==> src/rtl/md_pkg.sv <==
`default_nettype none
// ============================================================================
//  Module      : md_pkg
//  Description : Shared definitions for the RV32M divider: operation
//                encodings, FSM state type, datapath width and small helpers.
//  Revision    : 1.0 - initial release
// ============================================================================
package md_pkg;

    localparam int MD_XLEN = 32;

    // Operation select as driven by decode on de2ex_div_op
    localparam logic [1:0] DIV_OP_DIV  = 2'b00;
    localparam logic [1:0] DIV_OP_DIVU = 2'b01;
    localparam logic [1:0] DIV_OP_REM  = 2'b10;
    localparam logic [1:0] DIV_OP_REMU = 2'b11;

    typedef enum logic [1:0] {
        IDLE = 2'd0,
        CALC = 2'd1,
        DONE = 2'd2
    } div_state_t;

    // Bit 0 of the encoding distinguishes unsigned from signed ops
    function automatic logic op_is_signed(input logic [1:0] op);
        return ~op[0];
    endfunction

    // Bit 1 of the encoding selects the remainder rather than the quotient
    function automatic logic op_is_rem(input logic [1:0] op);
        return op[1];
    endfunction

    // Conditional two's-complement negation (mod 2^XLEN)
    function automatic logic [MD_XLEN-1:0] neg_if(input logic [MD_XLEN-1:0] x,
                                                  input logic               neg);
        return neg ? -x : x;
    endfunction

endpackage
`default_nettype wire

==> src/rtl/md_div_step.sv <==
`default_nettype none
// ============================================================================
//  Module      : md_div_step
//  Description : One combinational restoring-division iteration. Shifts the
//                next dividend bit into the partial remainder and subtracts
//                the divisor when it fits.
//  Ports       : rem_in  - partial remainder before this step (XLEN+1 bits)
//                dvd_msb - dividend bit being brought down
//                dsr     - divisor magnitude
//                rem_out - partial remainder after this step
//                q_bit   - quotient bit produced by this step
//  Revision    : 1.0 - initial release
// ============================================================================
module md_div_step #(
    parameter int XLEN = 32
) (
    input  logic [XLEN:0]   rem_in,
    input  logic            dvd_msb,
    input  logic [XLEN-1:0] dsr,
    output logic [XLEN:0]   rem_out,
    output logic            q_bit
);

    logic [XLEN:0] w_shift;
    logic [XLEN:0] w_diff;

    // rem_in[XLEN] is the bit shifted out the top; when set the shifted value
    // is at least 2^(XLEN+1) and therefore always exceeds the divisor.
    assign w_shift = {rem_in[XLEN-1:0], dvd_msb};
    assign w_diff  = w_shift - {1'b0, dsr};
    assign q_bit   = rem_in[XLEN] | (w_shift >= {1'b0, dsr});
    assign rem_out = q_bit ? w_diff : w_shift;

endmodule
`default_nettype wire

==> src/rtl/md_divider.sv <==
`default_nettype none
// ============================================================================
//  Module      : md_divider
//  Description : Iterative RV32M divider (DIV/DIVU/REM/REMU). Restoring
//                algorithm, one quotient bit per cycle, 32 iterations.
//                Divide-by-zero and signed overflow finish in one cycle.
//  Ports       : clk, rstn                 - clock, async active-low reset
//                de2ex_div_start           - division request
//                de2ex_div_op              - 00 DIV, 01 DIVU, 10 REM, 11 REMU
//                de2ex_rd_oprand1_ffout    - dividend
//                de2ex_rd_oprand2_ffout    - divisor
//                ex_flush                  - abort in-flight / requested op
//                div2mem_divvalid          - one-cycle result-valid pulse
//                div2mem_wr_wdata          - result, held until next result
//                div2ex_busy               - pipeline stall request
//  Revision    : 1.0 - initial release
// ============================================================================
module md_divider
    import md_pkg::*;
#(
    parameter int XLEN = MD_XLEN
) (
    input  logic            clk,
    input  logic            rstn,
    input  logic            de2ex_div_start,
    input  logic [1:0]      de2ex_div_op,
    input  logic [XLEN-1:0] de2ex_rd_oprand1_ffout,
    input  logic [XLEN-1:0] de2ex_rd_oprand2_ffout,
    input  logic            ex_flush,
    output logic            div2mem_divvalid,
    output logic [XLEN-1:0] div2mem_wr_wdata,
    output logic            div2ex_busy
);

    localparam logic [XLEN-1:0] C_MIN_NEG = {1'b1, {(XLEN-1){1'b0}}};
    localparam logic [4:0]      C_LAST    = 5'd31;

    div_state_t      r_state;
    div_state_t      w_state_next;
    logic            r_s1;
    logic            r_s2;
    logic            r_is_rem;
    logic [XLEN:0]   r_rem;
    logic [XLEN-1:0] r_dvd;      // dividend shifts out the top, quotient in at the bottom
    logic [XLEN-1:0] r_dsr;
    logic [4:0]      r_cnt;
    logic [XLEN-1:0] r_result;

    logic            w_accept;
    logic            w_busy;
    logic            w_valid;
    logic            w_load_special;
    logic            w_load_calc;
    logic            w_signed;
    logic            w_sign1;
    logic            w_sign2;
    logic            w_div0;
    logic            w_ovf;
    logic            w_special;
    logic [XLEN-1:0] w_special_result;
    logic [XLEN:0]   w_rem_next;
    logic            w_q_bit;
    logic [XLEN-1:0] w_quo_next;
    logic [XLEN-1:0] w_calc_result;

    // ---------------------------------------------------------------- decode
    assign w_signed  = op_is_signed(de2ex_div_op);
    assign w_sign1   = w_signed & de2ex_rd_oprand1_ffout[XLEN-1];
    assign w_sign2   = w_signed & de2ex_rd_oprand2_ffout[XLEN-1];
    assign w_div0    = (de2ex_rd_oprand2_ffout == '0);
    assign w_ovf     = w_signed & (de2ex_rd_oprand1_ffout == C_MIN_NEG)
                                & (de2ex_rd_oprand2_ffout == '1);
    assign w_special = w_div0 | w_ovf;

    // Special results bypass the sign fixup: x/0 returns all-ones and x
    // regardless of operand signs.
    always_comb begin
        w_special_result = '0;
        if (op_is_rem(de2ex_div_op)) begin
            w_special_result = w_div0 ? de2ex_rd_oprand1_ffout : '0;
        end else begin
            w_special_result = w_div0 ? '1 : C_MIN_NEG;
        end
    end

    // -------------------------------------------------------------- datapath
    md_div_step #(
        .XLEN    (XLEN)
    ) u_step (
        .rem_in  (r_rem),
        .dvd_msb (r_dvd[XLEN-1]),
        .dsr     (r_dsr),
        .rem_out (w_rem_next),
        .q_bit   (w_q_bit)
    );

    assign w_quo_next    = {r_dvd[XLEN-2:0], w_q_bit};
    // The result register is written on the edge into DONE, so the value is
    // already on div2mem_wr_wdata during the valid cycle.
    assign w_calc_result = r_is_rem ? neg_if(w_rem_next[XLEN-1:0], r_s1)
                                    : neg_if(w_quo_next, r_s1 ^ r_s2);

    // ------------------------------------------------------------------- FSM
    always_ff @(posedge clk or negedge rstn) begin
        if (!rstn) begin
            r_state <= IDLE;
        end else begin
            r_state <= w_state_next;
        end
    end

    always_comb begin
        w_state_next   = r_state;
        w_accept       = 1'b0;
        w_busy         = 1'b0;
        w_valid        = 1'b0;
        w_load_special = 1'b0;
        w_load_calc    = 1'b0;
        case (r_state)
            IDLE: begin
                if (de2ex_div_start && !ex_flush) begin
                    w_accept = 1'b1;
                    w_busy   = 1'b1;
                    if (w_special) begin
                        w_load_special = 1'b1;
                        w_state_next   = DONE;
                    end else begin
                        w_state_next   = CALC;
                    end
                end
            end
            CALC: begin
                w_busy = 1'b1;
                if (ex_flush) begin
                    w_state_next = IDLE;
                end else if (r_cnt == C_LAST) begin
                    w_load_calc  = 1'b1;
                    w_state_next = DONE;
                end
            end
            DONE: begin
                // Pulse is driven even if flushed this cycle
                w_valid      = 1'b1;
                w_state_next = IDLE;
            end
            default: begin
                w_state_next = IDLE;
            end
        endcase
    end

    always_ff @(posedge clk or negedge rstn) begin
        if (!rstn) begin
            r_s1     <= 1'b0;
            r_s2     <= 1'b0;
            r_is_rem <= 1'b0;
            r_rem    <= '0;
            r_dvd    <= '0;
            r_dsr    <= '0;
            r_cnt    <= '0;
            r_result <= '0;
        end else begin
            if (w_accept) begin
                r_s1     <= w_sign1;
                r_s2     <= w_sign2;
                r_is_rem <= op_is_rem(de2ex_div_op);
                r_rem    <= '0;
                r_dvd    <= neg_if(de2ex_rd_oprand1_ffout, w_sign1);
                r_dsr    <= neg_if(de2ex_rd_oprand2_ffout, w_sign2);
                r_cnt    <= '0;
            end else if (r_state == CALC) begin
                r_rem    <= w_rem_next;
                r_dvd    <= w_quo_next;
                r_cnt    <= r_cnt + 5'd1;
            end

            if (w_load_special) begin
                r_result <= w_special_result;
            end else if (w_load_calc) begin
                r_result <= w_calc_result;
            end
        end
    end

    assign div2mem_divvalid = w_valid;
    assign div2mem_wr_wdata = r_result;
    assign div2ex_busy      = w_busy;

endmodule
`default_nettype wire

==> config.mk <==
export PLATFORM = asap7
export DESIGN_NAME = md_divider
export DESIGN_NICKNAME = d
export VERILOG_FILES = /design/src/rtl/md_pkg.sv /design/src/rtl/md_div_step.sv /design/src/rtl/md_divider.sv
export SDC_FILE = /design/constraint.sdc
export NUM_CORES = 1
export LEC_CHECK = 0
export BUFFER_PORTS_ARGS = -buffer_cell BUFx2_ASAP7_75t_R
export CAP_MARGIN = 0
export CORE_MARGIN = 1
export CORE_UTILIZATION = 56
export CORNER = TC
export DETAILED_ROUTE_END_ITERATION = 12
export PLACE_DENSITY = 0.86
export SETUP_SLACK_MARGIN = 50.0
export SYNTH_ARGS = -nofsm -noshare
export SYNTH_HDL_FRONTEND = slang
export SYNTH_HIERARCHICAL = 1
export SYNTH_MINIMUM_KEEP_SIZE = 0
export SYNTH_SLANG_ARGS = --single-unit
==> constraint.sdc <==
# times in ps, capacitances in fF
create_clock -name clk -period 770 [get_ports clk]
set_input_delay 0 -clock clk [delete_from_list [all_inputs] [get_ports clk]]
set_output_delay 0 -clock clk [all_outputs]
set_load 5 [all_outputs]
==> asap7_excerpts/config.mk <==
# Some lines of asap7/config.mk
# The design's config.mk overrides what is set with ?=.
export DONT_USE_CELLS          = *x1p*_ASAP7* *xp*_ASAP7*
export DONT_USE_CELLS          += SDF* ICG*
export PLACE_DENSITY ?= 0.60
export MIN_ROUTING_LAYER       ?= M2
export MIN_CLK_ROUTING_LAYER   ?= M4
export MAX_ROUTING_LAYER       ?= M7
==> asap7_excerpts/tech.lef <==
# Some lines of asap7/lef/asap7_tech_1x_201209.lef
LAYER M2
  TYPE ROUTING ;
  DIRECTION HORIZONTAL ;
  WIDTH 0.018 ;
  PITCH 0.045 0.036 ;
END M2
LAYER M3
  TYPE ROUTING ;
  DIRECTION VERTICAL ;
  PITCH 0.036 ;
  WIDTH 0.018 ;
END M3
LAYER M4
  TYPE ROUTING ;
  DIRECTION HORIZONTAL ;
  PITCH 0.048 ;
  WIDTH 0.024 ;
END M4
LAYER M5
  TYPE ROUTING ;
  DIRECTION VERTICAL ;
  PITCH 0.048 ;
  WIDTH 0.024 ;
END M5
LAYER M6
  TYPE ROUTING ;
  DIRECTION HORIZONTAL ;
  PITCH 0.064 ;
  WIDTH 0.032 ;
END M6
LAYER M7
  TYPE ROUTING ;
  DIRECTION VERTICAL ;
  PITCH 0.064 ;
  WIDTH 0.032 ;
  TYPE ROUTING ;
  DIRECTION VERTICAL ;
END M7
# Some lines of asap7/lef/asap7sc7p5t_28_R_1x_220121a.lef
SITE asap7sc7p5t
  CLASS CORE ;
  SIZE 0.054 BY 0.270 ;
END asap7sc7p5t
==> asap7_excerpts/setRC.tcl <==
# Some lines of asap7/setRC.tcl
# kohm/um and fF/um, for estimates until the routed wires are extracted.
set_layer_rc -layer M2 -resistance 4.62311E-02 -capacitance 1.84542E-01
set_layer_rc -layer M3 -resistance 3.63251E-02 -capacitance 1.53955E-01
set_layer_rc -layer M4 -resistance 2.03083E-02 -capacitance 1.89434E-01
set_layer_rc -layer M5 -resistance 1.93005E-02 -capacitance 1.71593E-01
set_layer_rc -layer M6 -resistance 1.18619E-02 -capacitance 1.76146E-01
set_layer_rc -layer M7 -resistance 1.25311E-02 -capacitance 1.47030E-01
set_wire_rc -signal -resistance 3.23151E-02 -capacitance 1.73323E-01
set_wire_rc -clock -resistance 5.13971E-02 -capacitance 1.44549E-01
==> asap7_excerpts/cells.lib <==
/* An excerpt, not the whole library; the values are those that the flow read. It holds, for a
   selection of cell families, the type with the most total area after synthesis (run 1). Some cells
   of the worst setup path after layout (run 1) are included. Delay tables are given for some arcs
   of that path. Of an arc's conditions, only those that set its delay on the path are kept. All
   files have the units and conditions of the first. Everything else is left out. */
/* asap7/lib/NLDM/asap7sc7p5t_AO_RVT_TT_nldm_211120.lib.gz */
library (asap7sc7p5t_AO_RVT_TT_nldm_211120) {
  delay_model : table_lookup;
  capacitive_load_unit (1,ff);
  leakage_power_unit : "1pW";
  time_unit : "1ps";
  voltage_unit : "1V";
  input_threshold_pct_fall : 50;
  input_threshold_pct_rise : 50;
  nom_temperature : 25;
  nom_voltage : 0.7;
  output_threshold_pct_fall : 50;
  output_threshold_pct_rise : 50;
  slew_lower_threshold_pct_fall : 10;
  slew_lower_threshold_pct_rise : 10;
  slew_upper_threshold_pct_fall : 90;
  slew_upper_threshold_pct_rise : 90;
  operating_conditions (PVT_0P7V_25C) {
    process : 1;
    temperature : 25;
    voltage : 0.7;
  }
  cell (AO21x1_ASAP7_75t_R) {
    area : 0.08748;
    leakage_power () {
      value : 121.333;
    }
    pin (Y) {
      direction : output;
      function : "(A1 * A2) + (B)";
      max_capacitance : 46.08;
    }
    pin (A1) {
      direction : input;
      capacitance : 0.556025;
    }
    pin (A2) {
      direction : input;
      capacitance : 0.57002;
    }
    pin (B) {
      direction : input;
      capacitance : 0.570737;
    }
  }
}
/* asap7/lib/NLDM/asap7sc7p5t_SEQ_RVT_TT_nldm_220123.lib */
library (asap7sc7p5t_SEQ_RVT_TT_nldm_220123) {
  cell (DFFASRHQNx1_ASAP7_75t_R) {
    area : 0.37908;
    leakage_power () {
      value : 288.555;
    }
    pin (QN) {
      direction : output;
      function : "IQN";
      max_capacitance : 46.08;
    }
    pin (CLK) {
      direction : input;
      capacitance : 0.462899;
    }
    pin (D) {
      direction : input;
      capacitance : 0.561679;
    }
    pin (RESETN) {
      direction : input;
      capacitance : 0.73979;
    }
    pin (SETN) {
      direction : input;
      capacitance : 1.07945;
    }
    ff (IQN,IQNN) {
      clear : "!SETN";
      clocked_on : "CLK";
      next_state : "!D";
      preset : "!RESETN";
    }
  }
}
/* asap7/lib/NLDM/asap7sc7p5t_SIMPLE_RVT_TT_nldm_211120.lib.gz */
library (asap7sc7p5t_SIMPLE_RVT_TT_nldm_211120) {
  lu_table_template (delay_template_7x7_x1) {
    variable_1 : input_net_transition;
    variable_2 : total_output_net_capacitance;
  }
  cell (AND2x2_ASAP7_75t_R) {
    area : 0.08748;
    leakage_power () {
      value : 149.786;
    }
    pin (Y) {
      direction : output;
      function : "(A * B)";
      max_capacitance : 92.16;
    }
    pin (A) {
      direction : input;
      capacitance : 0.483326;
    }
    pin (B) {
      direction : input;
      capacitance : 0.526322;
    }
  }
  cell (OR4x2_ASAP7_75t_R) {
    area : 0.11664;
    pin (Y) {
      direction : output;
      function : "(A) + (B) + (C) + (D)";
      max_capacitance : 92.16;
      timing () {
        related_pin : "B";
        timing_sense : positive_unate;
        timing_type : combinational;
        cell_fall (delay_template_7x7_x1) {
          index_1 ("5, 10, 20, 40, 80, 160, 320");
          index_2 ("1.44, 2.88, 5.76, 11.52, 23.04, 46.08, 92.16");
          values ( \
            "43.1085, 47.8234, 55.2315, 67.2003, 87.857, 126.236, 201.376", \
            "44.1778, 48.8869, 56.2745, 68.2831, 88.9584, 127.305, 202.46", \
            "46.3221, 51.0314, 58.4394, 70.4482, 91.1228, 129.491, 204.631", \
            "51.0508, 55.7372, 63.1759, 75.1788, 95.8553, 134.223, 209.364", \
            "59.5007, 64.3237, 71.7995, 83.9042, 104.627, 142.949, 218.109", \
            "72.8647, 77.8764, 85.657, 97.9835, 119.124, 157.907, 233.111", \
            "93.4562, 98.8641, 107.138, 119.927, 141.388, 180.28, 255.974" \
          );
        }
      }
    }
    pin (A) {
      direction : input;
      capacitance : 0.594252;
    }
    pin (B) {
      direction : input;
      capacitance : 0.551577;
    }
    pin (C) {
      direction : input;
      capacitance : 0.548324;
    }
    pin (D) {
      direction : input;
      capacitance : 0.565738;
    }
  }
  cell (XNOR2x2_ASAP7_75t_R) {
    area : 0.16038;
    leakage_power () {
      value : 236.537;
    }
    pin (Y) {
      direction : output;
      function : "(A * B) + (!A * !B)";
      max_capacitance : 92.16;
      timing () {
        related_pin : "B";
        timing_sense : negative_unate;
        timing_type : combinational;
        when : "!A";
        cell_fall (delay_template_7x7_x1) {
          index_1 ("5, 10, 20, 40, 80, 160, 320");
          index_2 ("1.44, 2.88, 5.76, 11.52, 23.04, 46.08, 92.16");
          values ( \
            "34.1295, 37.7838, 43.7251, 54.0229, 73.1925, 110.789, 185.707", \
            "35.6131, 39.2336, 45.1802, 55.4651, 74.6497, 112.252, 187.178", \
            "38.2382, 41.883, 47.8217, 58.1077, 77.2829, 114.908, 189.825", \
            "42.1618, 45.8018, 51.7357, 62.0223, 81.1895, 118.785, 193.701", \
            "47.7911, 51.4048, 57.3205, 67.564, 86.7248, 124.338, 199.27", \
            "55.7011, 59.3283, 65.2642, 75.5284, 94.6766, 132.29, 207.137", \
            "66.5066, 70.1011, 76.0546, 86.3914, 105.582, 143.169, 218.006" \
          );
        }
      }
    }
    pin (A) {
      direction : input;
      capacitance : 0.972655;
    }
    pin (B) {
      direction : input;
      capacitance : 0.940348;
    }
  }
}
Yosys cells after proc, flatten, opt, wreduce, memory -nomap -nowiden:

Cells that the tools add are included.

* eq/ne operators: 7
* magnitude comparators: 1
* multiplexer cells: 32
* add/sub/neg operators: 6
* bitwise logic cells: 8
* reduce and logical (&&, ||, !) cells: 7

Operator list (count)
* $mux W32: 11
* $neg A32 Y32: 4
* $mux W33: 3
* $eq A32 B32 Y1 const B: 2
* $ge A33 B32 Y1: 1
* $sub A33 B32 Y33: 1
* $logic_not A32 Y1: 1
* $mux W31: 1
* $mux W5: 2
* $mux W1: 9
* $mux W2: 4
* $add A5 B1 Y5 const B: 1
* $eq A5 B5 Y1 const B: 1
* $and A1 B1 Y1: 4
* $pmux W2 S2: 1
* $reduce_bool A2 Y1: 2
* $ne A3 B3 Y1 const B: 1
* $eq A2 B1 Y1 const B: 1
* $eq A2 B2 Y1 const B: 1
* $logic_not A2 Y1: 1
* $ne A2 B2 Y1 const B: 1
* $or A1 B1 Y1: 2
* $pmux W1 S2: 1
* $reduce_and A2 Y1: 1
* other kinds (4): 4

* word-level logic and storage cells: 70
* output and inout port bits: 34
* register bits: 139

Depth between registers and ports, before layout:

Gate-level depths: netlist (run 1).

* depth after elaboration: 8
* depth in mapped cells: 23
* depth with buffers taken out: 20

Modules after synthesis:

The synthesis (run 1) kept the hierarchy.

Modules (own cells, without submodules)
* md_divider: area each 157.012 µm², cells each 1211, times used 1
* md_div_step: area each 48.872 µm², cells each 447, times used 1

Least setup slack after synthesis (run 1):

OpenSTA, ideal clock, no wires.

* kind: register to register
* start point: register r_dvd[31]
* end point: register r_result[30] (netlist: div2mem_wr_wdata[30])
* setup time: 18.8 ps
* cell stages (with the launch flop): 24
* buffers on the path: 3
* data required time: 751.2 ps
* setup slack: 26.6 ps
* arrival: 724.5 ps
* period minus slack after synthesis: 743.4 ps
* cells stage by stage: DFFASRHQNx1 > INVx1 > INVx1 > AND2x2 > FAx1 > MAJx2 > MAJx2 > AO22x1 > OAI21x1 > OAI21x1 > AOI211x1 > INVx1 > BUFx2 > AND2x2 > XNOR2x2 > OR5x1 > BUFx3 > OR4x1 > BUFx2 > OR4x1 > OA21x2 > XOR2x2 > OA211x2 > OA21x2

* longest elaborated chain between the ends: 8

Ends and longest elaborated chain
* start, declared: RTL line md_divider.sv:44 `logic [XLEN-1:0] r_dvd;`
* start signal, assigned: RTL line md_divider.sv:168 `r_dvd <= neg_if(de2ex_rd_oprand1_ffout, w_sign1);`
* start signal, assigned: RTL line md_divider.sv:173 `r_dvd <= w_quo_next;`
* $ge A33 B32 Y1: RTL line md_div_step.sv:31 `assign q_bit = rem_in[XLEN] | (w_shift >= {1'b0, dsr});`
* $or A1 B1 Y1: RTL line md_div_step.sv:31
* $mux W33 (*): RTL line md_div_step.sv:32 `assign rem_out = q_bit ? w_diff : w_shift;`
* net w_rem_next[0]: RTL line md_divider.sv:61 `logic [XLEN:0] w_rem_next;`
* $neg A32 Y32 (*): RTL line md_pkg.sv:37 `return neg ? -x : x;`
* $mux W32 (*): RTL line md_pkg.sv:37
* $mux W32 (*): RTL line md_divider.sv:100 `assign w_calc_result = r_is_rem ? neg_if(w_rem_next[XLEN-1:0], r_s1)`
* $mux W32 (*): RTL line md_divider.sv:179 `end else if (w_load_calc) begin`
* $mux W32 (*): RTL line md_divider.sv:177 `if (w_load_special) begin`
* end signal, assigned: RTL line md_divider.sv:178 `r_result <= w_special_result;`
* end signal, assigned: RTL line md_divider.sv:180 `r_result <= w_calc_result;`
* end, declared: RTL line md_divider.sv:47 `logic [XLEN-1:0] r_result;`

The timed path passes the listed nets; every way through them passes the cells marked *. The select of a mux whose other input is x is not followed.
A chain may end at the register's enable or synchronous reset.

Worst setup path in the final report (run 1):

* start point: register r_dvd[31]
* end point: register r_result[30] (netlist: div2mem_wr_wdata[30])

* longest elaborated chain between the ends: 8

Ends and longest elaborated chain
* $ge A33 B32 Y1: RTL line md_div_step.sv:31
* $or A1 B1 Y1: RTL line md_div_step.sv:31
* net w_q_bit: RTL line md_divider.sv:62 `logic w_q_bit;`
* $mux W33: RTL line md_div_step.sv:32
* net w_rem_next[0]: RTL line md_divider.sv:61
* $neg A32 Y32: RTL line md_pkg.sv:37
* $mux W32: RTL line md_pkg.sv:37
* $mux W32: RTL line md_divider.sv:100
* $mux W32: RTL line md_divider.sv:179
* $mux W32: RTL line md_divider.sv:177

The timed path passes the listed nets, and every way through them passes these cells. The select of a mux whose other input is x is not followed.

The excerpt's cells in the synthesized netlist (run 1):

Cells by type
* DFFASRHQNx1: count 139, area 52.692 µm²
* XNOR2x2: count 152, area 24.378 µm²
* AO21x1: count 200, area 17.496 µm²
* AND2x2: count 109, area 9.535 µm²
* other types (44): count 1058, area 101.783 µm²
* all cells: count 1658, area 205.884 µm²

Worst setup path after layout (run 1), arc by arc:

Loads are pin plus wire capacitance. Wire resistance can move a delay away from a plain table lookup.

* kind: register to register
* launch clock arrival: 87.6 ps

Arc by arc
* DFFASRHQNx1: pins CLK to QN, edges rise to fall, input wire delay 0.0 ps, input slew 18.7 ps, fanout 2, load 1.96 fF, arc delay 66.0 ps, arrival at the output 153.6 ps
* INVx2: pins A to Y, edges fall to rise, input wire delay 0.2 ps, input slew 32.1 ps, fanout 3, load 2.36 fF, arc delay 16.3 ps, arrival at the output 170.1 ps
* INVx1: pins A to Y, edges rise to fall, input wire delay 0.2 ps, input slew 18.8 ps, fanout 2, load 1.75 fF, arc delay 14.0 ps, arrival at the output 184.2 ps
* AND2x2: pins A to Y, edges fall to fall, input wire delay 0.1 ps, input slew 16.3 ps, fanout 1, load 2.08 fF, arc delay 25.4 ps, arrival at the output 209.7 ps
* FAx1: pins A to CON, edges fall to rise, input wire delay 0.3 ps, input slew 12.4 ps, fanout 2, load 2.09 fF, arc delay 32.5 ps, arrival at the output 242.5 ps
* MAJx2: pins C to Y, edges rise to rise, input wire delay 0.2 ps, input slew 56.1 ps, fanout 1, load 1.18 fF, arc delay 33.0 ps, arrival at the output 275.6 ps
* MAJx2: pins C to Y, edges rise to rise, input wire delay 0.1 ps, input slew 12.1 ps, fanout 3, load 2.63 fF, arc delay 27.9 ps, arrival at the output 303.6 ps
* AO22x2: pins A2 to Y, edges rise to rise, input wire delay 0.3 ps, input slew 18.8 ps, fanout 4, load 3.45 fF, arc delay 31.7 ps, arrival at the output 335.6 ps
* OAI21x1: pins A2 to Y, edges rise to fall, input wire delay 0.5 ps, input slew 21.6 ps, fanout 3, load 2.70 fF, arc delay 17.5 ps, arrival at the output 353.6 ps
* OAI21x1: pins A2 to Y, edges fall to rise, input wire delay 0.3 ps, input slew 23.3 ps, fanout 2, load 1.64 fF, arc delay 18.7 ps, arrival at the output 372.6 ps
* AOI211x1: pins A1 to Y, edges rise to fall, input wire delay 0.1 ps, input slew 23.3 ps, fanout 2, load 2.84 fF, arc delay 30.9 ps, arrival at the output 403.6 ps
* INVx2: pins A to Y, edges fall to rise, input wire delay 0.3 ps, input slew 47.9 ps, fanout 5, load 6.30 fF, arc delay 30.4 ps, arrival at the output 434.3 ps
* AND2x2: pins B to Y, edges rise to rise, input wire delay 1.6 ps, input slew 39.1 ps, fanout 1, load 1.04 fF, arc delay 27.9 ps, arrival at the output 463.9 ps
* XNOR2x2: pins B to Y, edges rise to fall, input wire delay 0.1 ps, input slew 10.8 ps, fanout 5, load 4.40 fF, arc delay 42.4 ps, arrival at the output 506.4 ps
* OR5x1: pins E to Y, edges fall to fall, input wire delay 0.3 ps, input slew 22.9 ps, fanout 2, load 1.96 fF, arc delay 55.9 ps, arrival at the output 562.6 ps
* OR4x2: pins B to Y, edges fall to fall, input wire delay 0.4 ps, input slew 25.9 ps, fanout 6, load 4.92 fF, arc delay 57.2 ps, arrival at the output 620.2 ps
* OR4x1: pins A to Y, edges fall to fall, input wire delay 0.8 ps, input slew 31.6 ps, fanout 3, load 3.04 fF, arc delay 49.3 ps, arrival at the output 670.3 ps
* OA21x2: pins A2 to Y, edges fall to fall, input wire delay 0.2 ps, input slew 30.7 ps, fanout 1, load 1.00 fF, arc delay 30.4 ps, arrival at the output 701.0 ps
* XOR2x2: pins B to Y, edges fall to rise, input wire delay 0.1 ps, input slew 13.1 ps, fanout 1, load 0.77 fF, arc delay 33.6 ps, arrival at the output 734.6 ps
* OA211x2: pins A2 to Y, edges rise to rise, input wire delay 0.1 ps, input slew 9.7 ps, fanout 1, load 0.86 fF, arc delay 25.2 ps, arrival at the output 759.9 ps
* OA21x2: pins A2 to Y, edges rise to rise, input wire delay 0.1 ps, input slew 14.3 ps, fanout 1, load 0.61 fF, arc delay 21.2 ps, arrival at the output 781.1 ps

* arrival: 781.2 ps
* data required time: 836.4 ps
* setup slack: 55.2 ps

==> summary.txt, run 1 <==
outcome = completed
CP arrival = 781 ps
Buf/Inv on CP = 3
Final Hold Viols = 0
post-layout net count = 2160
full die area = 448 um2
Synth Instances = 1658
final WL = 5.57 mm
startpoint class of the critical path = register
drt pass-1 iters = 4
final setup TNS = 0 ps
total CTS buffers = 17
CP delay by family, top = simple AND/OR/NAND/NOR gates
grt M2 use = 32.3%
critical-path cell list = INVx2, INVx1, AND2x2, FAx1, MAJx2, MAJx2, AO22x2, OAI21x1, OAI21x1, AOI211x1, INVx2, AND2x2, XNOR2x2, OR5x1, OR4x2, OR4x1, OA21x2, XOR2x2, OA211x2, OA21x2
Wirelength per Cell = 2.48 um
worst min path class = input pin to register
initial core utilization = 57.0%
RSZ-0062 raised after global routing = false
yosys warns = 33
peak fanout along the critical path = 6
antenna diode count = 0
Core ar. = 361 um2
syn_area_per_cell = 0.124 um2
DR vias/cell = 8.02
DR vias = 17970
CP max-delay cell = DFFASRHQNx1
critical path class = register to register
Max VDD drop = 1.87 mV
DP HPWL = 3.92 mm
layout cell share with drive strength beyond 1 = 43.7%
# IOs = 104
Area Growth Syn to Fin = 17.3%
commonest non-fill, non-tap cell in the layout = BUFx2
post-route antenna net violation count = 0
CTS Buffer Depth = 2
latest clock arrival within the worst-skew pair = 88 ps
Mapped Area = 206 um2
site row count = 70
M3 global-route usage = 30.8%
TritonCTS Sinks = 139
Most Used Layer, Global Route = M2
Required @ worst endpoint = 836 ps
CTS tree = done
leakage power = 205 nW
max cap viols = 0
first-pass GRT wire length = 8.52 mm
htree depth = 4
Overall Global Routing Usage = 14.7%
dominant synthesized flop cell = DFFASRHQNx1
Die Y = 21.2 um
Initial DRC Count = 498
Hold WS = 5.10 ps
#FFs+latches synth = 139
async set or reset register ratio after synthesis = 100%
grt ovf = 0
Netlist cell types = 48
skew final = 7.51 ps
Layout Utilization = 66.9%
Reg clk slew, reported paths = 19 ps
crit end category = register
relative slew slack = 31.8%
RD Place Congestion = 0.631
# DRC = 0
CP max stage delay = 66 ps
M4 Use GR = 5.22%
largest net degree at the start of global routing = 92
Slew Limit Fails = 0
Die X-Extent = 21.2 um
PwrDens = 3910 mW/mm2
Period Utilization, post-route = 92.8%
buffers added on ports = 103
root buf cell = BUFx4
post-synthesis sequential area ratio = 25.6%
most frequent cells in the layout = BUFx2, INVx1, AO21x1, XNOR2x2
# setup viols final = 0
vias in the first global route = 16185
slew at the pin closest to its max-slew limit = 218 ps
minimum clock period = 715 ps
Fmax achieved = 1.40 GHz
[final timing paths]
check	cells past startpoint	end	startpoint	slack, ps
max	20	div2mem_wr_wdata[30]	r_dvd[31]	55
min	5	r_dvd[23]	de2ex_rd_oprand1_ffout[23]	5
max reg2reg	20	div2mem_wr_wdata[30]	r_dvd[31]	55
min reg2reg	1	div2mem_wr_wdata[14]	div2mem_wr_wdata[14]	57
max in group asynchronous	6	r_dsr[20]	rstn	681
min in group asynchronous	6	div2mem_wr_wdata[3]	rstn	10
[worst min-delay path: stages]
cell,delay [ps]
BUFx2,15
BUFx2,21
BUFx2,23
XNOR2x2,26
AO21x1,19
[cell usage after synthesis (4+ instances only)]
| cell | n | share of area, % |
|---|---|---|
| AND3x1 | 83 | 3.5 |
| AO32x1 | 11 | 0.62 |
| AND5x1 | 11 | 0.62 |
| BUFx3 | 4 | 0.17 |
| AOI211x1 | 11 | 0.93 |
| OR5x1 | 13 | 0.74 |
| AO31x2 | 15 | 1.7 |
| INVx1 | 212 | 4.5 |
| OA31x2 | 10 | 1.1 |
| XOR2x2 | 30 | 2.3 |
| MAJx2 | 29 | 1.8 |
| NAND2x1 | 103 | 4.4 |
| AND4x1 | 45 | 2.2 |
| OAI21x1 | 29 | 1.6 |
| AO21x1 | 200 | 8.5 |
| AOI221x1 | 8 | 0.79 |
| XNOR2x2 | 152 | 12 |
| OR3x1 | 48 | 2.0 |
| NOR2x1 | 28 | 1.2 |
| AOI22x1 | 19 | 1.3 |
| DFFASRHQNx1 | 139 | 26 |
| OA211x2 | 46 | 2.6 |
| OR4x1 | 40 | 2.0 |
| AO221x1 | 13 | 0.92 |
| OA21x2 | 90 | 4.5 |
| NAND3x1 | 5 | 0.39 |
| AND2x2 | 109 | 4.6 |
| BUFx2 | 83 | 2.9 |
| NOR3x1 | 5 | 0.39 |
| OR2x2 | 22 | 0.93 |
| AOI21x1 | 20 | 1.1 |
[cell type report]
type                            instances  area, um2
Sequential cell                       139       52.7
Fill cell                            1531        120
Clock inverter                          7      0.612
Inverter                              213       9.39
Multi-Input combinational cell       1214        137
Tap cell                              140       4.08
Clock buffer                           25       4.68
Timing Repair Buffer                  365       27.4
Tie cell                              139       6.08
[metal layers]
metal | up-vias | wire, um
M4 | 177 | 902
M3 | 1745 | 2780
M6 | 4 | 3
M1 | 6484 | -
M7 | - | 6
M2 | 9552 | 1720
M5 | 8 | 155
[through the flow]
step / setup WS (ps) / instance area [um2] / std cells / power [W]
floorplan: 51.3 / 212 / 1796 / 0.000633
global placement: 51.2 / 217 / 1960 / 0.000681
detailed placement: 40.5 / 217 / 1960 / 0.000687
CTS: 53.3 / 240 / 2230 / 0.000926
global route: 45.0 / 242 / 2242 / 0.000965
finish: 55.2 / 242 / 2242 / 0.000945
[power breakdown]
group,switching [W],internal [W],total [W]
Sequential,0.0000407,0.000217,0.000257
Combinational,0.000225,0.000244,0.000469
Clock,0.0000910,0.000128,0.000219
[sequential cells by signal, summed over array words and instances (netlist names), 2 cells and up]
name / flops
r_state: 2
div2mem_wr_wdata: 32
r_cnt: 5
r_rem: 33
r_dvd: 32
r_dsr: 32
[what timing repair did]
| action | in CTS | in global routing |
|---|---|---|
| endpoints found under the hold margin | 189 | 5 |
| pin swaps | 1 | 8 |
| setup buffers | 2 | 10 |
| endpoints found under the setup margin | 1 | 15 |
| gates cloned | 0 | 1 |
| hold buffers | 236 | 1 |
[logic make-up after synthesis]
kind of cell | count (synthesis) | share of synthesized area (%)
xor gates and xnor gates | 184 | 14.3
DFF | 139 | 25.6
buffers and inverters | 304 | 8.04
and+or+nand+nor | 514 | 23.2
AOI/OAI and AO/OA | 486 | 26.9
other | 1 | 0.0212
adders and majority gates | 30 | 1.95
No activity file was read; power rests on OpenSTA's default activity.
==> run 2, diff against run 1 <==
PLACE_DENSITY = 0.87   (was 0.86)
SYNTH_HIERARCHICAL = unset   (was 1)
SYNTH_MINIMUM_KEEP_SIZE = unset   (was 0)
==> run 2 against run 1 <==
The flow now finishes with violations (negative hold slack). Sequential share of layout area increased by 0.99 points. First-iteration DRC count is 6.4% higher. Fmax up 2.8%. Via count shrank 1.5%. Utilization down 0.48 points. Sequential power up 22%. Non-clock buffer count fell by 20. Clock-buffer cell count is 2 lower. Final area is 4.4% lower. Global-route usage rose by 0.15 points. Worst hold slack got worse by 7.9 ps.
==> summary.txt, run 2 <==
RSZ-0062 raised after global routing = false
Netlist cell types = 42
# setup viols final = 0
skew final = 6.81 ps
Synth Instances = 1527
failing checks = negative hold slack
final WL = 5.35 mm
CTS Buffer Depth = 2
root buf cell = BUFx4
final setup TNS = 0 ps
drt pass-1 iters = 5
RR Startpoint = r_dsr[25]
Required @ worst endpoint = 837 ps
Slew Limit Fails = 0
most frequent CP cell = AND4x1
grt ovf = 0
CTS tree = done
Mapped Area = 197 um2
Final Hold Viols = 4
Top reg by flops = r_rem
CP delay by family, top = simple AND/OR/NAND/NOR gates
startpoint class of the critical path = register
filler cell count = 1632
slew at the pin closest to its max-slew limit = 233 ps
Max VDD drop = 3.05 mV
site row count = 69
minimum clock period = 696 ps
antenna diode count = 0
Hold WS = -2.79 ps
Buf/Inv on CP = 0
first-pass GRT wire length = 8.21 mm
worst min path class = input pin to asynchronous set/reset pin
crit end category = register
#FFs+latches synth = 139
area share of the largest cell type after synthesis = 26.8%
full die area = 430 um2
leakage power = 175 nW
dpl cell area = 209 um2
DP HPWL = 3.70 mm
critical-path cell list = XNOR2x2, AND4x1, AND4x1, AO221x1, NOR2x1, AND2x2, AND2x2, AOI221x1, AND4x1, AO21x1, OA211x2, XNOR2x2, OA211x2, AOI221x1
latest clock arrival within the worst-skew pair = 91 ps
Reg clk slew, reported paths = 16 ps
largest net degree at the start of global routing = 80
top cells by count, synth = AO21x1, DFFASRHQNx1, INVx1, XNOR2x2, OA21x2
Overall Global Routing Usage = 14.8%
layout cell share with drive strength beyond 1 = 46.8%
async set or reset register ratio after synthesis = 100%
Wirelength per Cell = 2.56 um
post-synthesis sequential area ratio = 26.8%
post-layout net count = 2016
total CTS buffers = 17
# DRC = 0
most frequent cells in the layout = BUFx2, AO21x1, DFFASRHQNx1, TIEHIx1, INVx1
Die X-Extent = 20.7 um
Worst Setup SP = r_dsr[25]
Initial DRC Count = 530
dominant synthesized flop cell = DFFASRHQNx1
DR vias/cell = 8.44
critical path class = register to register
commonest non-fill, non-tap cell in the layout = BUFx2
RD Place Congestion = 0.629
DR vias = 17692
Die Y = 20.7 um
max cap viols = 0
htree depth = 4
outcome = complete, but fails checks
post-route antenna net violation count = 0
initial core utilization = 56.5%
setup slack after layout = 74.4 ps
vias in the first global route = 15748
pre-CTS worst setup slack = 76.9 ps
CP arrival = 763 ps
Period Utilization, post-route = 90.3%
Core ar. = 348 um2
Design Area, Final = 231 um2
max FFs per register = 33
CP max stage delay = 97 ps
cell taking the most area after synthesis = DFFASRHQNx1
synth top area cells = DFFASRHQNx1, XNOR2x2, AO21x1
TritonCTS Sinks = 139
peak fanout along the critical path = 24
CP max-delay cell = DFFASRHQNx1
relative slew slack = 27.1%
buffers added on ports = 103
top-count cell post-synth = AO21x1
syn_area_per_cell = 0.129 um2
# IOs = 104
Area Growth Syn to Fin = 17.5%
Fmax achieved = 1.44 GHz
yosys warns = 1
PwrDens = 6620 mW/mm2
==> run 2: layer usage <==
metal	vias to the layer above	track usage (%)	wire length, um
M3	1871	30.9	2650
M4	242	4.02	913
M2	9368	33.2	1570
M6	4	0	6
M1	6192	-	-
M7	-	0	3
M5	15	4.17	211
==> run 2: timing repair <==
item,CTS,global route
setup buffers,0,0
setup endpoints to repair,0,1
hold endpoints to repair,178,2
hold buffers,226,2
==> run 2: cell type report <==
class	instances	area, um2	area share (%)
clock inverters	8	0.700	0.303
flip-flops and latches	139	52.7	22.8
inverters	136	5.99	2.59
tie cells	139	6.08	2.63
multi-input cells	1167	132	57.0
repair buffers	345	25.5	11.0
clock buffers	23	4.30	1.86
well taps	138	4.02	1.74
==> run 2: final timing paths <==
check | slack (ps) | endpoint | depth (start not counted)
worst max-delay path | 74 | div2mem_wr_wdata[24] | 14
worst min-delay path | -3 | r_dvd[22] | 5
worst max register to register | 74 | div2mem_wr_wdata[24] | 14
worst min register to register | 57 | div2mem_wr_wdata[15] | 1
max in group asynchronous | 693 | r_dsr[5] | 5
min in group clk | 3 | r_dvd[1] | 6
==> run 2: cell families after synthesis <==
family | share of synthesized area (%)
other | 0.0222
adders and majority gates | 0.904
and+or+nand+nor | 19.9
xor gates and xnor gates | 14.4
buffers and inverters | 6.23
DFF | 26.8
AOI/OAI and AO/OA | 31.7
==> run 2: through the flow <==
step	utilization, %	cells	total power, W
2_1_floorplan	-	1665	0.00116
3_3_place_gp	60.1	1835	0.00126
3_5_place_dp	60.1	1835	0.00127
4_1_cts	66.3	2092	0.00151
5_1_grt	66.4	2095	0.00157
6_report	66.4	2095	0.00153
==> run 2: tightest hold or removal path: stages <==
cell and delay, ps:
BUFx2 13, BUFx2 16, BUFx2 16, BUFx4 22, BUFx3 63
==> run 2: report_power, final <==
part	switching (W)	internal (W)
clock network	0.0000933	0.000119
logic	0.000487	0.000518
registers	0.0000712	0.000242
total	0.000652	0.000879
==> run 3, diff against run 2 <==
--- a/config.mk
+++ b/config.mk
@@ -6,10 +6,10 @@
 export NUM_CORES = 1
 export LEC_CHECK = 0
-export BUFFER_PORTS_ARGS = -buffer_cell BUFx2_ASAP7_75t_R
 export CAP_MARGIN = 0
 export CORE_MARGIN = 1
-export CORE_UTILIZATION = 56
+export CORE_UTILIZATION = 59
 export CORNER = TC
 export DETAILED_ROUTE_END_ITERATION = 12
+export DONT_BUFFER_PORTS = 1
 export PLACE_DENSITY = 0.87
 export SETUP_SLACK_MARGIN = 50.0
==> constraint.sdc (replaced) <==
# times in ps, capacitances in fF
create_clock -name clk -period 770 [get_ports clk]
set_input_delay 0 -clock clk [delete_from_list [all_inputs] [get_ports clk]]
set_output_delay 0 -clock clk [all_outputs]
set_load 0.5 [all_outputs]
==> run 3 against run 2 <==
The flow now finishes without violations. Worst hold slack better by 5.0 ps. Final area is 0.51% higher. Setup slack worse by 5.1 ps. Fmax is 0.73% lower. Clock power is 3% higher. Register-to-register slack worse by 5 ps. Clock-buffer cell count is 1 higher. Non-clock buffer count is 8 higher.
==> summary.txt, run 3 (synthesized netlist as in run 2, its figures left out) <==
outcome = completed
Hold WS = 2.24 ps
initial core utilization = 59.7%
Most Used Layer, Global Route = M2
Die Y = 20.3 um
Reg clk slew, reported paths = 16 ps
RD Place Congestion = 0.635
htree depth = 4
Fmax achieved = 1.43 GHz
Inst Count DP = 1726
fin cells = 2099
buffers added on ports = 0
drt pass-1 iters = 6
Max VDD drop = 3.31 mV
most frequent cells in the layout = BUFx2, AO21x1, DFFASRHQNx1, TIEHIx1, INVx1
layout cell share with drive strength beyond 1 = 47.0%
full die area = 410 um2
Area Growth Syn to Fin = 18.1%
Final Hold Viols = 0
vias in the first global route = 15753
Buf/Inv on CP = 2
filler cell count = 1364
Layout Utilization = 70.5%
antenna diode count = 0
Die X-Extent = 20.3 um
largest net degree at the start of global routing = 140
PwrDens = 6710 mW/mm2
crit end category = register
DP HPWL = 3.66 mm
Wirelength per Cell = 2.67 um
M3 global-route usage = 33.7%
relative slew slack = 33.9%
dpl cell area = 201 um2
leakage power = 177 nW
# IOs = 104
M4 Use GR = 5.59%
critical path class = register to register
Top reg by flops = r_rem
site row count = 67
Design Area, Final = 232 um2
# setup viols final = 0
minimum clock period = 701 ps
root buf cell = BUFx4
# DRC = 0
max FFs per register = 33
TritonCTS Sinks = 139
Initial DRC Count = 578
Required @ worst endpoint = 840 ps
first-pass GRT wire length = 8.44 mm
commonest non-fill, non-tap cell in the layout = BUFx2
final WL = 5.61 mm
grt ovf = 0
CP max stage delay = 99 ps
Slew Limit Fails = 0
most frequent CP cell = AND4x1
skew final = 5.93 ps
CTS Buffer Depth = 2
CP max-delay cell = DFFASRHQNx1
CP arrival = 770 ps
DR vias/cell = 8.59
latest clock arrival within the worst-skew pair = 89 ps
grt M2 use = 35.3%
startpoint class of the critical path = register
critical-path cell list = XNOR2x2, AND4x1, AND4x1, AO221x1, NOR2x1, AND2x2, NAND2x1, BUFx3, AO32x1, AND4x1, AO21x1, OA211x2, XNOR2x2, OA211x2, AOI221x1, BUFx2
peak fanout along the critical path = 24
max cap viols = 0
Overall Global Routing Usage = 16.2%
slew at the pin closest to its max-slew limit = 212 ps
DR vias = 18021
post-route antenna net violation count = 0
worst min path class = input pin to register
CP delay by family, top = simple AND/OR/NAND/NOR gates
CTS tree = done
Period Utilization, post-route = 91.0%
RSZ-0062 raised after global routing = false
total CTS buffers = 17
post-layout net count = 2024
Core ar. = 329 um2
final setup TNS = 0 ps
-- run 3: timing repair --
| action | 4_1_cts | 5_1_grt |
|---|---|---|
| setup buffers | 0 | 0 |
| setup endpoints to repair | 0 | 1 |
| hold endpoints to repair | 238 | 43 |
| hold buffers | 333 | 7 |
-- run 3: per-stage QoR --
stage / worst slack, ps / total power (W)
finish: 69.3 / 0.00156
global route: 54.5 / 0.00159
global placement: 100 / 0.00124
detailed placement: 88.0 / 0.00126
floorplan: 171 / 0.00116
CTS: 67.9 / 0.00153
-- run 3: routing by layer --
layer | wire [um] | vias up | share of wire, %
M7 | 0 | - | 0
M6 | 8 | 0 | 0.14
M5 | 213 | 10 | 3.8
M4 | 1010 | 255 | 18
M3 | 2770 | 2065 | 49
M2 | 1600 | 9483 | 29
M1 | - | 6208 | -
-- run 3: report_power, final --
part           switching, W  total (W)  internal [W]
registers         0.0000717   0.000314      0.000242
logic              0.000494    0.00102      0.000530
clock network     0.0000927   0.000219      0.000127
total              0.000658    0.00156      0.000899
-- run 3: worst min-delay path, stage by stage --
cell and delay, ps:
OR3x1 16, OR4x1 19, NAND2x1 9, XNOR2x2 25, BUFx2 18, AO21x1 18
-- run 3: final cells by class --
cell class                      count  area, um2  share of cell area, %
Timing Repair Buffer              353       26.5                   11.4
Tie cell                          139       6.08                   2.62
Sequential cell                   139       52.7                   22.7
Inverter                          136       5.99                   2.58
Clock inverter                      7      0.627                  0.270
Clock buffer                       24       4.61                   1.98
Multi-Input combinational cell   1167        132                   56.8
Tap cell                          134       3.91                   1.68
-- run 3: path summary, 6_finish.rpt --
check                                           start                   end  slack, ps  depth (start not counted)
setup / recovery                            r_dsr[25]  div2mem_wr_wdata[24]         69                         16
hold / removal             de2ex_rd_oprand1_ffout[17]             r_dvd[19]          2                          6
setup reg to reg                            r_dsr[25]  div2mem_wr_wdata[24]         69                         16
hold reg to reg                  div2mem_wr_wdata[15]  div2mem_wr_wdata[15]         58                          1
max in group asynchronous                        rstn              r_dsr[5]        621                          8
min in group asynchronous                        rstn             r_dvd[19]         12                          7
